### config.mk
export PLATFORM = ihp-sg13g2
export DESIGN_NAME = branch_cond_unit_flat
export DESIGN_NICKNAME = d
export VERILOG_FILES = /design/src/rtl/branch_pkg.sv /design/src/rtl/branch_cond_unit_if.sv /design/src/rtl/cmp_flags.sv /design/src/rtl/branch_cond_unit.sv /design/src/flat_wrapper.sv
export SDC_FILE = /design/constraint.sdc
export NUM_CORES = 1
export LEC_CHECK = 0
export BUFFER_PORTS_ARGS = -buffer_cell sg13g2_buf_2
export CAP_MARGIN = 20
export CORE_MARGIN = 17
export CORE_UTILIZATION = 25
export DETAILED_ROUTE_END_ITERATION = 8
export PLACE_DENSITY_LB_ADDON = 0.08
export SLEW_MARGIN = 20
export SYNTH_ARGS = -nofsm -noshare
export SYNTH_HDL_FRONTEND = slang
export SYNTH_SLANG_ARGS = --single-unit
export TNS_END_PERCENT = 100
### constraint.sdc
create_clock -name clk -period 1.47 [get_ports clk]
set_clock_uncertainty 0.2 [all_clocks]
set_input_delay 0.294 -clock clk [delete_from_list [all_inputs] [get_ports clk]]
set_output_delay 0.294 -clock clk [all_outputs]
set_load 0.1 [all_outputs]
### src/rtl/branch_pkg.sv
// Shared definitions for the branch condition path: condition codes,
// flag bit positions and the query-handshake state encoding.
package branch_pkg;

  localparam int COND_W = 4;
  localparam int FLAGS_W = 4;

  // Condition codes carried on br_cond; 10..15 are reserved.
  localparam logic [COND_W-1:0] COND_EQ  = 4'd0;
  localparam logic [COND_W-1:0] COND_NE  = 4'd1;
  localparam logic [COND_W-1:0] COND_LT  = 4'd2;
  localparam logic [COND_W-1:0] COND_GE  = 4'd3;
  localparam logic [COND_W-1:0] COND_GT  = 4'd4;
  localparam logic [COND_W-1:0] COND_LE  = 4'd5;
  localparam logic [COND_W-1:0] COND_LTU = 4'd6;
  localparam logic [COND_W-1:0] COND_GEU = 4'd7;
  localparam logic [COND_W-1:0] COND_AL  = 4'd8;
  localparam logic [COND_W-1:0] COND_NV  = 4'd9;

  // Bit positions inside the {Z,N,C,V} flags word.
  localparam int FLAG_Z = 3;
  localparam int FLAG_N = 2;
  localparam int FLAG_C = 1;
  localparam int FLAG_V = 0;

  // Query handshake states.
  typedef enum logic [0:0] {
    ST_IDLE = 1'b0,
    ST_RESP = 1'b1
  } br_state_e;

endpackage

### src/rtl/branch_cond_unit_if.sv
// Branch query handshake between the sequencer (master) and the
// branch condition unit (slave).
interface branch_cond_unit_if;
  import branch_pkg::*;

  logic              br_valid;
  logic [COND_W-1:0] br_cond;
  logic              br_ready;
  logic              br_done;
  logic              br_taken;
  logic              br_illegal;

  modport master (
    output br_valid, br_cond,
    input  br_ready, br_done, br_taken, br_illegal
  );

  modport slave (
    input  br_valid, br_cond,
    output br_ready, br_done, br_taken, br_illegal
  );

endinterface

### src/rtl/cmp_flags.sv
// Combinational flag generator for a subtraction op1 - op2 whose
// difference is supplied externally. Produces {Z,N,C,V}, where C is
// the borrow (op1 < op2 unsigned).
module cmp_flags
  import branch_pkg::*;
#(
  parameter int WIDTH = 16
) (
  input  logic [WIDTH-1:0]   op1,
  input  logic [WIDTH-1:0]   op2,
  input  logic [WIDTH-1:0]   diff,
  output logic [FLAGS_W-1:0] flags
);

  // Derive each flag from the operands and the difference.
  always_comb begin
    flags         = 4'b0000;
    flags[FLAG_Z] = (diff == {WIDTH{1'b0}});
    flags[FLAG_N] = diff[WIDTH-1];
    flags[FLAG_C] = (op1 < op2);
    flags[FLAG_V] = (op1[WIDTH-1] != op2[WIDTH-1]) &&
                    (diff[WIDTH-1] != op1[WIDTH-1]);
  end

endmodule

### src/rtl/branch_cond_unit.sv
// Branch condition unit: captures compare operands, folds them with the
// compare unit's registered difference into a flags register one cycle
// later, and resolves conditional-branch queries over a valid/ready
// handshake. Queries stall while a flag update is outstanding.
module branch_cond_unit
  import branch_pkg::*;
#(
  parameter int WIDTH = 16
) (
  input  logic                clk,
  input  logic                rst,
  input  logic                cmp_start,
  input  logic [WIDTH-1:0]    op1,
  input  logic [WIDTH-1:0]    op2,
  input  logic [WIDTH-1:0]    cmp_result,
  branch_cond_unit_if.slave   br,
  output logic [FLAGS_W-1:0]  flags
);

  logic [WIDTH-1:0]   op1_r;
  logic [WIDTH-1:0]   op2_r;
  logic               pending_r;
  logic [FLAGS_W-1:0] flags_r;
  logic [FLAGS_W-1:0] new_flags_s;
  br_state_e          state_r;
  br_state_e          state_nxt_s;
  logic               taken_r;
  logic               illegal_r;
  logic               ready_s;
  logic               accept_s;
  logic               cond_taken_s;
  logic               cond_illegal_s;
  logic               n_xor_v_s;

  cmp_flags #(.WIDTH(WIDTH)) u_cmp_flags (
    .op1   (op1_r),
    .op2   (op2_r),
    .diff  (cmp_result),
    .flags (new_flags_s)
  );

  // Capture stage: hold the operands of the compare issued this cycle.
  always_ff @(posedge clk or negedge rst) begin
    if (!rst) begin
      op1_r     <= {WIDTH{1'b0}};
      op2_r     <= {WIDTH{1'b0}};
      pending_r <= 1'b0;
    end else begin
      pending_r <= cmp_start;
      if (cmp_start) begin
        op1_r <= op1;
        op2_r <= op2;
      end
    end
  end

  // Flags register updates the cycle after a compare was issued.
  always_ff @(posedge clk or negedge rst) begin
    if (!rst) begin
      flags_r <= 4'b0000;
    end else if (pending_r) begin
      flags_r <= new_flags_s;
    end
  end

  // Evaluate the queried condition against the current flags.
  always_comb begin
    cond_taken_s   = 1'b0;
    cond_illegal_s = 1'b0;
    n_xor_v_s      = flags_r[FLAG_N] ^ flags_r[FLAG_V];
    case (br.br_cond)
      COND_EQ:  cond_taken_s = flags_r[FLAG_Z];
      COND_NE:  cond_taken_s = !flags_r[FLAG_Z];
      COND_LT:  cond_taken_s = n_xor_v_s;
      COND_GE:  cond_taken_s = !n_xor_v_s;
      COND_GT:  cond_taken_s = !flags_r[FLAG_Z] && !n_xor_v_s;
      COND_LE:  cond_taken_s = flags_r[FLAG_Z] || n_xor_v_s;
      COND_LTU: cond_taken_s = flags_r[FLAG_C];
      COND_GEU: cond_taken_s = !flags_r[FLAG_C];
      COND_AL:  cond_taken_s = 1'b1;
      COND_NV:  cond_taken_s = 1'b0;
      default:  cond_illegal_s = 1'b1;
    endcase
  end

  // Ready depends only on registered state, never on br_valid/cmp_start.
  assign ready_s  = (state_r == ST_IDLE) && !pending_r;
  assign accept_s = br.br_valid && ready_s;

  // Handshake next-state logic.
  always_comb begin
    state_nxt_s = ST_IDLE;
    case (state_r)
      ST_IDLE: begin
        if (accept_s) begin
          state_nxt_s = ST_RESP;
        end else begin
          state_nxt_s = ST_IDLE;
        end
      end
      ST_RESP: state_nxt_s = ST_IDLE;
      default: state_nxt_s = ST_IDLE;
    endcase
  end

  // Handshake state register.
  always_ff @(posedge clk or negedge rst) begin
    if (!rst) begin
      state_r <= ST_IDLE;
    end else begin
      state_r <= state_nxt_s;
    end
  end

  // Latch the result on accept; it persists until the next accept.
  always_ff @(posedge clk or negedge rst) begin
    if (!rst) begin
      taken_r   <= 1'b0;
      illegal_r <= 1'b0;
    end else if (accept_s) begin
      taken_r   <= cond_taken_s;
      illegal_r <= cond_illegal_s;
    end
  end

  assign br.br_ready   = ready_s;
  assign br.br_done    = (state_r == ST_RESP);
  assign br.br_taken   = taken_r;
  assign br.br_illegal = illegal_r;
  assign flags         = flags_r;

endmodule
### src/flat_wrapper.sv
// flat-port wrapper written by rule: the top's interface ports become plain ports
module branch_cond_unit_flat import branch_pkg::*;
#(
  parameter int WIDTH = 16
)
  (clk, rst, cmp_start, op1, op2, cmp_result, flags, br_br_valid, br_br_cond, br_br_ready, br_br_done, br_br_taken, br_br_illegal);
  branch_cond_unit_if br_i ();
  input  logic clk;
  input  logic rst;
  input  logic cmp_start;
  input  logic [WIDTH-1:0] op1;
  input  logic [WIDTH-1:0] op2;
  input  logic [WIDTH-1:0] cmp_result;
  output logic [FLAGS_W-1:0] flags;
  input wire logic [$bits(br_i.br_valid)-1:0] br_br_valid;
  input wire logic [$bits(br_i.br_cond)-1:0] br_br_cond;
  output wire logic [$bits(br_i.br_ready)-1:0] br_br_ready;
  output wire logic [$bits(br_i.br_done)-1:0] br_br_done;
  output wire logic [$bits(br_i.br_taken)-1:0] br_br_taken;
  output wire logic [$bits(br_i.br_illegal)-1:0] br_br_illegal;
  assign br_i.br_valid = br_br_valid;
  assign br_i.br_cond = br_br_cond;
  assign br_br_ready = br_i.br_ready;
  assign br_br_done = br_i.br_done;
  assign br_br_taken = br_i.br_taken;
  assign br_br_illegal = br_i.br_illegal;
  branch_cond_unit #(.WIDTH(WIDTH)) u_core (.clk(clk), .rst(rst), .cmp_start(cmp_start), .op1(op1), .op2(op2), .cmp_result(cmp_result), .br(br_i), .flags(flags));
endmodule
==> metrics, run 1 <==
status=finished clean; via count=1431; GP Congestion=0.483; Final nets=313; Core Area=13200 µm²; Via-to-Cell Ratio=5.46; hold buffers post-CTS=0; FMAX=0.777 GHz; Flop pwr share=64.1%; Max FO, Critical Path=6; Final Cycle Share=87.5%; simple-gate share of the synthesized area=13.7%; Worst slew margin=90.6%; Leakage=580 nW; grt ovf=0; clock share of power=21.4%; max-fanout violation count=0; post-synthesis mux area share=13.3%; sequential cell area=1960 µm²; initial antenna violation count=0; Max Cap Viol=0; post-CTS sizing=0; final setup vio count=0; Die Y=151 µm; CTS tree=built; Power Dens Cells=593 nW/µm²; combinational power share=14.6%; hold violation count in the final report=0; Worst-path clk slew=0.05 ns; syn nets=230; Synth warnings=1; setup_tns=0 ns; Fill cells=886; # diodes=0; Primary FF master, synth=dfrbpq_1; clk sinks=40; synthesis-to-layout area growth=24.2%; placed wire-length estimate=5510 µm; DRC viols=0; Net Sw Frac=20.2%; syn avg cell area=19.7 µm²; fin. max-slew vios=0; DR pass1 iterations=3; critical path class=reg2out; first-pass GRT wire length=10300 µm; Seq cells post-synth=40; area of the multi-input gates=1370 µm²; length of routed wiring on Metal2=3470 µm; wire per inst=25.9 µm; CP startpoint kind=register; Critical Path End Type=output pin; post-CTS setup buffers=0; Die X=151 µm; Iteration-0 DRC Markers=60; port buffer count=63; worst slack at placement=0.247 ns; H-tree levels=3; sequential-to-total area share from yosys stat=57.2%; Root Buffer=buf_4; Die Area=22800 µm²; Syn Inst Count=174; remaining antenna violation count=0; largest net degree at the start of global routing=9; CTS Buffer Depth=2; maximum vdd drop=0.00350 V; Metal3 wire length=3300 µm; total power=0.00252 W; Post-Syn Area=3420 µm²; Internal=0.00201 W; final wirelength=6780 µm; Worst Setup Slack, final=0.184 ns; clock latency on the worst-skew pair=0.23 ns; layout cell share with drive strength beyond 1=29.8%; # IOs=64; worst slew pin tran=0.236 ns; Distinct cells, synth=22; RSZ-0062 raised after global routing=no; WP data arrival=0.79 ns; CP required=0.98 ns; main combinational cell family by area after synthesis=simple AND/OR/NAND/NOR gates; GRT Util Overall=4.22%; row count=30; HP Class=in2reg; CTS buffer count=9; Initial Utilization=25.9%; Tap Count=0; Psw=0.000510 W; Metal4 Wirelength=0 µm; vias in the first global route=1595; clock period minus worst slack=1.29 ns; post-synthesis compound-gate area fraction=8.53%; post-synthesis xor/xnor area fraction=4.24%
[cell usage after synthesis, types with 5 or more instances]
cell	count	share of area (%)
xor2_1	6	2.5
buf_1	5	1.1
dfrbpq_1	40	57
nor4_1	5	1.6
o21ai_1	18	4.8
a22oi_1	5	1.6
mux2_1	24	13
nand2_1	16	3.4
inv_1	12	1.9
nand2b_1	9	2.4
nor2_1	7	1.5
nor2b_1	7	1.9
[cells by family (layout without fill, tap and decap cells)]
| logic type | count (synthesis) | count (layout) |
|---|---|---|
| compound gates | 29 | 29 |
| xor+xnor | 10 | 10 |
| buf+inv | 17 | 105 |
| flops | 40 | 40 |
| mux | 25 | 25 |
| simple gates | 53 | 53 |
[cell type report]
| cell class | instances | share of cell area (%) |
|---|---|---|
| Sequential cell | 40 | 46.1 |
| Clock buffer | 16 | 4.27 |
| Inverter | 12 | 1.54 |
| Timing Repair Buffer | 77 | 15.9 |
| Multi-Input combinational cell | 117 | 32.1 |
[critical path, cell delays in order (launching register included)]
cell      delay (ns)
dfrbpq_1        0.24
nor2_2          0.10
buf_2           0.23
[registers in the layout, indices dropped and copies added (netlist names)]
| signal | count |
|---|---|
| u_core.op1_r | 16 |
| u_core.br.br_done | 1 |
| u_core.flags | 4 |
| u_core.br.br_taken | 1 |
| u_core.br.br_illegal | 1 |
| u_core.op2_r | 16 |
| u_core.pending_r | 1 |
[power by group through the flow]
stage	registers, W	logic [W]	clock network, W
after floorplan	0.00170	0.000172	0
after global placement	0.00163	0.000371	0
after detailed placement	0.00163	0.000370	0
after CTS	0.00162	0.000372	0.000555
after global routing	0.00163	0.000402	0.000606
final	0.00161	0.000367	0.000538
[per-layer routing]
metal | track usage, % | vias to the layer above | share of wire, %
Metal1 | - | 814 | -
Metal2 | 9.97 | 617 | 51
Metal5 | 0 | - | 0
Metal4 | 0 | 0 | 0
Metal3 | 7.20 | 0 | 49
[through the flow]
stage | instance area (µm²) | utilization, % | hold slack (ns) | std cells
floorplan | 3430 | - | 0.0901 | 174
global placement | 4070 | 30.8 | 0.0802 | 246
detailed placement | 4070 | 30.8 | 0.0829 | 246
CTS | 4250 | 32.1 | 0.0112 | 262
global route | 4250 | 32.1 | 0.00778 | 262
finish | 4250 | 32.1 | 0.0245 | 262
[path summary, 6_finish.rpt]
path	to	cells after the start	slack, ns	startpoint
max	br_br_ready	2	0.18	u_core.pending_r
min	u_core.op1_r[1]	3	0.02	op1[1]
max reg2reg	u_core.flags[1]	5	0.30	u_core.op2_r[15]
min reg2reg	u_core.br.br_illegal	2	0.09	u_core.br.br_illegal
max in group asynchronous	u_core.op2_r[0]	3	0.64	rst
min in group asynchronous	u_core.op1_r[5]	1	0.10	rst
[layout by cell type (no fill, tap or decap)]
| master | netlist | final |
|---|---|---|
| a21o_1 | 1 | 1 |
| a21oi_1 | 2 | 2 |
| a221oi_1 | 3 | 3 |
| a22oi_1 | 5 | 5 |
| buf_1 | 5 | 19 |
| buf_2 | 0 | 65 |
| buf_4 | 0 | 9 |
| dfrbpq_1 | 40 | 39 |
| dfrbpq_2 | 0 | 1 |
| inv_1 | 12 | 12 |
| mux2_1 | 24 | 24 |
| mux2_2 | 1 | 1 |
| nand2_1 | 16 | 16 |
| nand2b_1 | 9 | 9 |
| nand3_1 | 1 | 1 |
| nand3b_1 | 1 | 1 |
| nand4_1 | 3 | 3 |
| nor2_1 | 7 | 6 |
| nor2_2 | 0 | 1 |
| nor2b_1 | 7 | 7 |
| nor3_1 | 3 | 3 |
| nor4_1 | 5 | 5 |
| nor4_2 | 1 | 1 |
| o21ai_1 | 18 | 18 |
| xnor2_1 | 4 | 4 |
| xor2_1 | 6 | 6 |
Power figures use the tool's default switching activity.
==> run 2, diff against run 1 <==
- SYNTH_HIERARCHICAL: unset -> 1
==> run 2 against run 1 <==
Against the previous run:
- count of clock-buffer cells in the layout is the same
- cell count decreased by 5.7%
- utilization hardly changed
- largest cell class unchanged
==> metrics, run 2 <==
status=finished clean (unchanged); Synth warnings=5 (was 1); Initial Utilization=26.0% (was 25.9%); dominant cells by area after synthesis=dfrbpq_1, mux2_1, o21ai_1 (unchanged); Hold Path Sink=u_core/br.br_done (was u_core.op1_r[1]); remaining antenna violation count=0 (unchanged); cell depth of the worst hold path=3 (unchanged); hold_sp=br_br_valid (was op1[1]); Iteration-0 DRC Markers=63 (was 60); Final nets=298 (was 313); total power=0.00257 W (was 0.00252 W); port buffer count=63 (unchanged); Tap Count=0 (unchanged); Worst slew margin=90.1% (was 90.6%); critical path class=reg2out (unchanged); Root Buffer=buf_4 (unchanged); Max Cap Viol=0 (unchanged); worst reg2reg setup slack=0.29 ns (was 0.30 ns); final wirelength=7100 µm (was 6780 µm); clock latency on the worst-skew pair=0.23 ns (about the same); CTS Buffer Depth=2 (unchanged); Reg2Reg Depth=6 (was 5); GRT Util Overall=4.39% (was 4.22%); Power Dens Cells=601 nW/µm² (was 593 nW/µm²); RSZ-0062 raised after global routing=no (unchanged); placed wire-length estimate=5580 µm (was 5510 µm); most frequent cells in the layout=buf_2, dfrbpq_1, mux2_1 (unchanged); Critical Path End Type=output pin (unchanged); initial antenna violation count=0 (unchanged); DRC viols=0 (unchanged); syn nets=218 (was 230); hold violation count in the final report=0 (unchanged); first-pass GRT wire length=11000 µm (was 10300 µm); worst slew pin tran=0.249 ns (was 0.236 ns); # diodes=0 (unchanged); post-CTS sizing=0 (unchanged); Leakage=584 nW (was 580 nW); clock period minus worst slack=1.32 ns (was 1.29 ns); max-fanout violation count=0 (unchanged); grt ovf=0 (unchanged); top-count cell post-synth=dfrbpq_1 (unchanged); DR pass1 iterations=4 (was 3); maximum vdd drop=0.00417 V (was 0.00350 V); post-synth top area cell=dfrbpq_1 (unchanged); Die Y=152 µm (was 151 µm); post-CTS setup buffers=0 (unchanged); H-tree levels=3 (unchanged); CTS tree=built (unchanged); sequential-to-total area share from yosys stat=56.7% (was 57.2%); Die Area=23000 µm² (was 22800 µm²); fin. max-slew vios=0 (unchanged); wire per inst=28.7 µm (was 25.9 µm); Final Cycle Share=89.6% (was 87.5%); via count=1370 (was 1431); Max FO, Critical Path=5 (was 6); Synth top area share=56.7% (was 57.2%); # IOs=64 (unchanged); Post-synth top cells=dfrbpq_1, mux2_1, o21ai_1, inv_1 (was dfrbpq_1, mux2_1, o21ai_1, nand2_1, inv_1); CTS buffer count=9 (unchanged); hold buffers post-CTS=0 (unchanged); layout cell share with drive strength beyond 1=33.6% (was 29.8%); syn avg cell area=21.3 µm² (was 19.7 µm²); Die X=152 µm (was 151 µm); CP startpoint kind=register (unchanged); CP required=0.98 ns (about the same); commonest non-fill, non-tap cell in the layout=buf_2 (unchanged); Seq cells post-synth=40 (unchanged); Core Area=13300 µm² (was 13200 µm²); HP Class=in2reg (unchanged); Syn Inst Count=162 (was 174); reg2reg start=u_core/op2_r[15] (was u_core.op2_r[15]); Post-Syn Area=3460 µm² (was 3420 µm²); FMAX=0.759 GHz (was 0.777 GHz); final setup vio count=0 (unchanged); largest net degree at the start of global routing=9 (unchanged); setup_tns=0 ns (unchanged); Distinct cells, synth=25 (was 22); synthesis-to-layout area growth=23.5% (was 24.2%); row count=30 (unchanged); RR Endpoint=u_core/flags[1] (was u_core.flags[1]); Primary FF master, synth=dfrbpq_1 (unchanged); Fill cells=887 (was 886); Via-to-Cell Ratio=5.55 (was 5.46); WP data arrival=0.82 ns (was 0.79 ns); Worst-path clk slew=0.05 ns (about the same); GP Congestion=0.544 (was 0.483); vias in the first global route=1573 (was 1595); clk sinks=40 (unchanged)
run 2: cell count changes after synthesis, moves of 2 or more:
| cell | before | now |
|---|---|---|
| buf_2 | 0 | 3 |
| inv_1 | 12 | 9 |
| nand2_1 | 16 | 8 |
| nand4_1 | 3 | 1 |
| nor3_1 | 3 | 1 |
| o21ai_1 | 18 | 15 |
| nor2_1 | 7 | 4 |
| a22oi_1 | 5 | 3 |
| mux2_1 | 24 | 36 |
| buf_1 | 5 | 2 |
run 2: cells by family (layout without fill, tap and decap cells):
| logic type | after synthesis | after routing | share of synthesized area (%) |
|---|---|---|---|
| XOR/XNOR | 8 | 8 | 3.36 |
| buffers and inverters | 14 | 99 | 2.62 |
| AO/OA/AOI/OAI | 23 | 23 | 6.82 |
| flip-flops | 40 | 40 | 56.7 |
| AND/OR/NAND/NOR | 40 | 40 | 11.0 |
| multiplexers | 37 | 37 | 19.5 |
run 2: area by class of cell:
class / count / area [µm²] / area share [%]
flip-flops and latches: 40 / 1960 / 46.0
clock buffers: 16 / 181 / 4.25
multi-input cells: 108 / 1410 / 33.0
inverters: 9 / 49.0 / 1.15
repair buffers: 74 / 666 / 15.6
run 2: worst max path at each step:
stage,from,endpoint,depth (start not counted)
CTS,u_core/pending_r,br_br_ready,2
floorplan,u_core/br.br_done,u_core/br.br_taken,5
detailed placement,u_core/op2_r[15],u_core/flags[1],6
global placement,u_core/op2_r[0],u_core/flags[1],6
global route,u_core/pending_r,br_br_ready,2
finish,u_core/pending_r,br_br_ready,2
run 2: worst max-delay path, stage by stage (launching register included):
cell	delay [ns]
dfrbpq_1	0.26
nor2_2	0.10
buf_2	0.23
run 2: layer usage:
layer	up-vias	routed length, µm	GRT usage (%)
Metal1	772	-	-
Metal2	595	3680	10.3
Metal3	3	3420	7.54
Metal4	0	6	0
Metal5	-	0	0
run 2: report_power, final:
part,switching (W),internal [W]
Clock,0.000270,0.000278
Sequential,0.0000554,0.00158
Combinational,0.000209,0.000178
Total,0.000534,0.00203
run 2: through the flow:
step                      setup WS, ns  hold slack (ns)  util [%]  std cells  cell area [µm²]
after floorplan                 0.0623           0.0968         -        162             3460
after global placement           0.292           0.0890      30.8        231             4090
after detailed placement         0.280           0.0878      30.8        231             4090
after CTS                        0.124           0.0334      32.1        247             4270
after global routing            0.0736           0.0249      32.1        247             4270
final                            0.153           0.0451      32.1        247             4270
==> run 3, diff against run 2 <==
- CORE_ASPECT_RATIO: unset -> 1.5
- SYNTH_HIERARCHICAL: 1 -> unset
==> run 3 against run 2 <==
Against the previous run:
- non-clock buffer count is 4 higher
- clock power is 47% higher
- global-route usage hardly changed
- power is 8.7% higher
- via count is 4.4% higher
- critical path depth stayed put
- setup slack better by 0.15 ns
- cell count is 6.5% higher
==> metrics, run 3 (same netlist as run 1, synthesis figures left out) <==
status=finished clean (unchanged); CTS tree=built (unchanged); port buffer count=63 (unchanged); GRT Util Overall=4.35% (was 4.39%); Flop pwr share=58.0% (was 63.6%); vias in the first global route=1529 (was 1573); Root Buffer=buf_8 (was buf_4); DRC viols=0 (unchanged); reg2reg start=u_core.op2_r[15] (was u_core/op2_r[15]); Die X=130 µm (was 152 µm); Reg2Reg Depth=5 (was 6); Power Dens Cells=643 nW/µm² (was 601 nW/µm²); clk sinks=40 (unchanged); hold violation count in the final report=0 (unchanged); FMAX=0.858 GHz (was 0.759 GHz); Worst-path clk slew=0.03 ns (was 0.05 ns); Hold Path Sink=u_core.pending_r (was u_core/br.br_done); CP startpoint kind=register (unchanged); Final nets=314 (was 298); clock period minus worst slack=1.17 ns (was 1.32 ns); Psw=0.000550 W (was 0.000534 W); worst reg2reg setup slack=0.32 ns (was 0.29 ns); Setup crit start=u_core.pending_r (was u_core/pending_r); Critical Path End Type=output pin (unchanged); HP Class=in2reg (unchanged); Metal3 wire length=3370 µm (was 3420 µm); hold_sp=cmp_start (was br_br_valid); final setup vio count=0 (unchanged); first-pass GRT wire length=10300 µm (was 11000 µm); Worst slew margin=90.4% (was 90.1%); Final Cycle Share=79.3% (was 89.6%); fin. max-slew vios=0 (unchanged); maximum vdd drop=0.00549 V (was 0.00417 V); DR pass1 iterations=4 (unchanged); # diodes=0 (unchanged); post-CTS setup buffers=0 (unchanged); via count=1430 (was 1370); row count=37 (was 30); Internal=0.00224 W (was 0.00203 W); hold buffers post-CTS=0 (unchanged); WP data arrival=0.67 ns (was 0.82 ns); Tap Count=0 (unchanged); CTS Buffer Depth=2 (unchanged); clock latency on the worst-skew pair=0.17 ns (was 0.23 ns); Net Sw Frac=19.7% (was 20.8%); commonest non-fill, non-tap cell in the layout=buf_2 (unchanged); cell depth of the worst hold path=1 (was 3); remaining antenna violation count=0 (unchanged); Metal4 Wirelength=12 µm (was 6 µm); most frequent cells in the layout=buf_2, dfrbpq_1, mux2_1 (unchanged); Core Area=13300 µm² (about the same); RSZ-0062 raised after global routing=no (unchanged); wire per inst=26.7 µm (was 28.7 µm); Die Y=177 µm (was 152 µm); layout cell share with drive strength beyond 1=29.3% (was 33.6%); placed wire-length estimate=5650 µm (was 5580 µm); setup_tns=0 ns (unchanged); worst slew pin tran=0.242 ns (was 0.249 ns); Leakage=577 nW (was 584 nW); initial antenna violation count=0 (unchanged); Max Cap Viol=0 (unchanged); CTS buffer count=9 (unchanged); final core occ=32.6% (was 32.1%); Via-to-Cell Ratio=5.44 (was 5.55); Iteration-0 DRC Markers=42 (was 63); CP required=0.98 ns (about the same); Top Layer Used=Metal4 (unchanged); total power=0.00279 W (was 0.00257 W); grt ovf=0 (unchanged); max-fanout violation count=0 (unchanged); largest net degree at the start of global routing=9 (unchanged); critical path class=reg2out (unchanged); GP Congestion=0.502 (was 0.544); synthesis-to-layout area growth=26.7% (was 23.5%); Die Area=23000 µm² (about the same); Max FO, Critical Path=3 (was 5); Initial Utilization=25.8% (was 26.0%); RR Endpoint=u_core.flags[1] (was u_core/flags[1]); post-CTS sizing=0 (unchanged); combinational power share=13.2% (was 15.1%); H-tree levels=3 (unchanged); # IOs=64 (unchanged); final wirelength=7020 µm (was 7100 µm); clock share of power=28.8% (was 21.4%); length of routed wiring on Metal2=3640 µm (was 3680 µm)
==> run 3: changes by cell type in the layout (fill, tap and decap cells not counted), sizes merged, moves of 3 or more <==
cell	change
inv	+3
o21ai	+3
buf	+4
mux2	-12
nand2	+8
==> run 3: layout make-up <==
cell class,instances,area (µm²)
fillers,909,8950
flip-flops and latches,40,1960
multi-input cells,117,1370
repair buffers,78,682
clock buffers,16,263
inverters,12,65.3
==> run 3: stage by stage <==
stage	std cells	setup slack [ns]	hold WS, ns	instance area, µm²
floorplan	174	0.0563	0.0901	3430
global placement	247	0.240	0.0782	4080
detailed placement	247	0.256	0.0775	4080
CTS	263	0.283	0.0732	4340
global route	263	0.188	0.0721	4340
finish	263	0.305	0.0754	4340
==> run 3: how the worst max path moves through the flow <==
stage                               to  slack [ns]
CTS                        br_br_ready        0.28
global route           u_core.flags[1]        0.19
detailed placement     u_core.flags[3]        0.26
finish                     br_br_ready        0.30
global placement       u_core.flags[3]        0.24
floorplan           u_core.br.br_taken        0.06
==> run 3: power by group through the flow <==
stage	combinational [W]	clock, W	sequential [W]
final	0.000367	0.000804	0.00162
after global routing	0.000401	0.000878	0.00163
after CTS	0.000374	0.000834	0.00162
after detailed placement	0.000373	0	0.00163
after global placement	0.000374	0	0.00163
after floorplan	0.000172	0	0.00170
==> run 3: critical path: stages, from the launching register on <==
cell      delay, ns
dfrbpq_1       0.20
nor2_2         0.07
buf_2          0.22
==> run 3: layer usage <==
metal,GRT usage (%),up-vias
Metal1,-,812
Metal2,10.4,614
Metal3,7.26,4
Metal4,0,0
Metal5,0,-
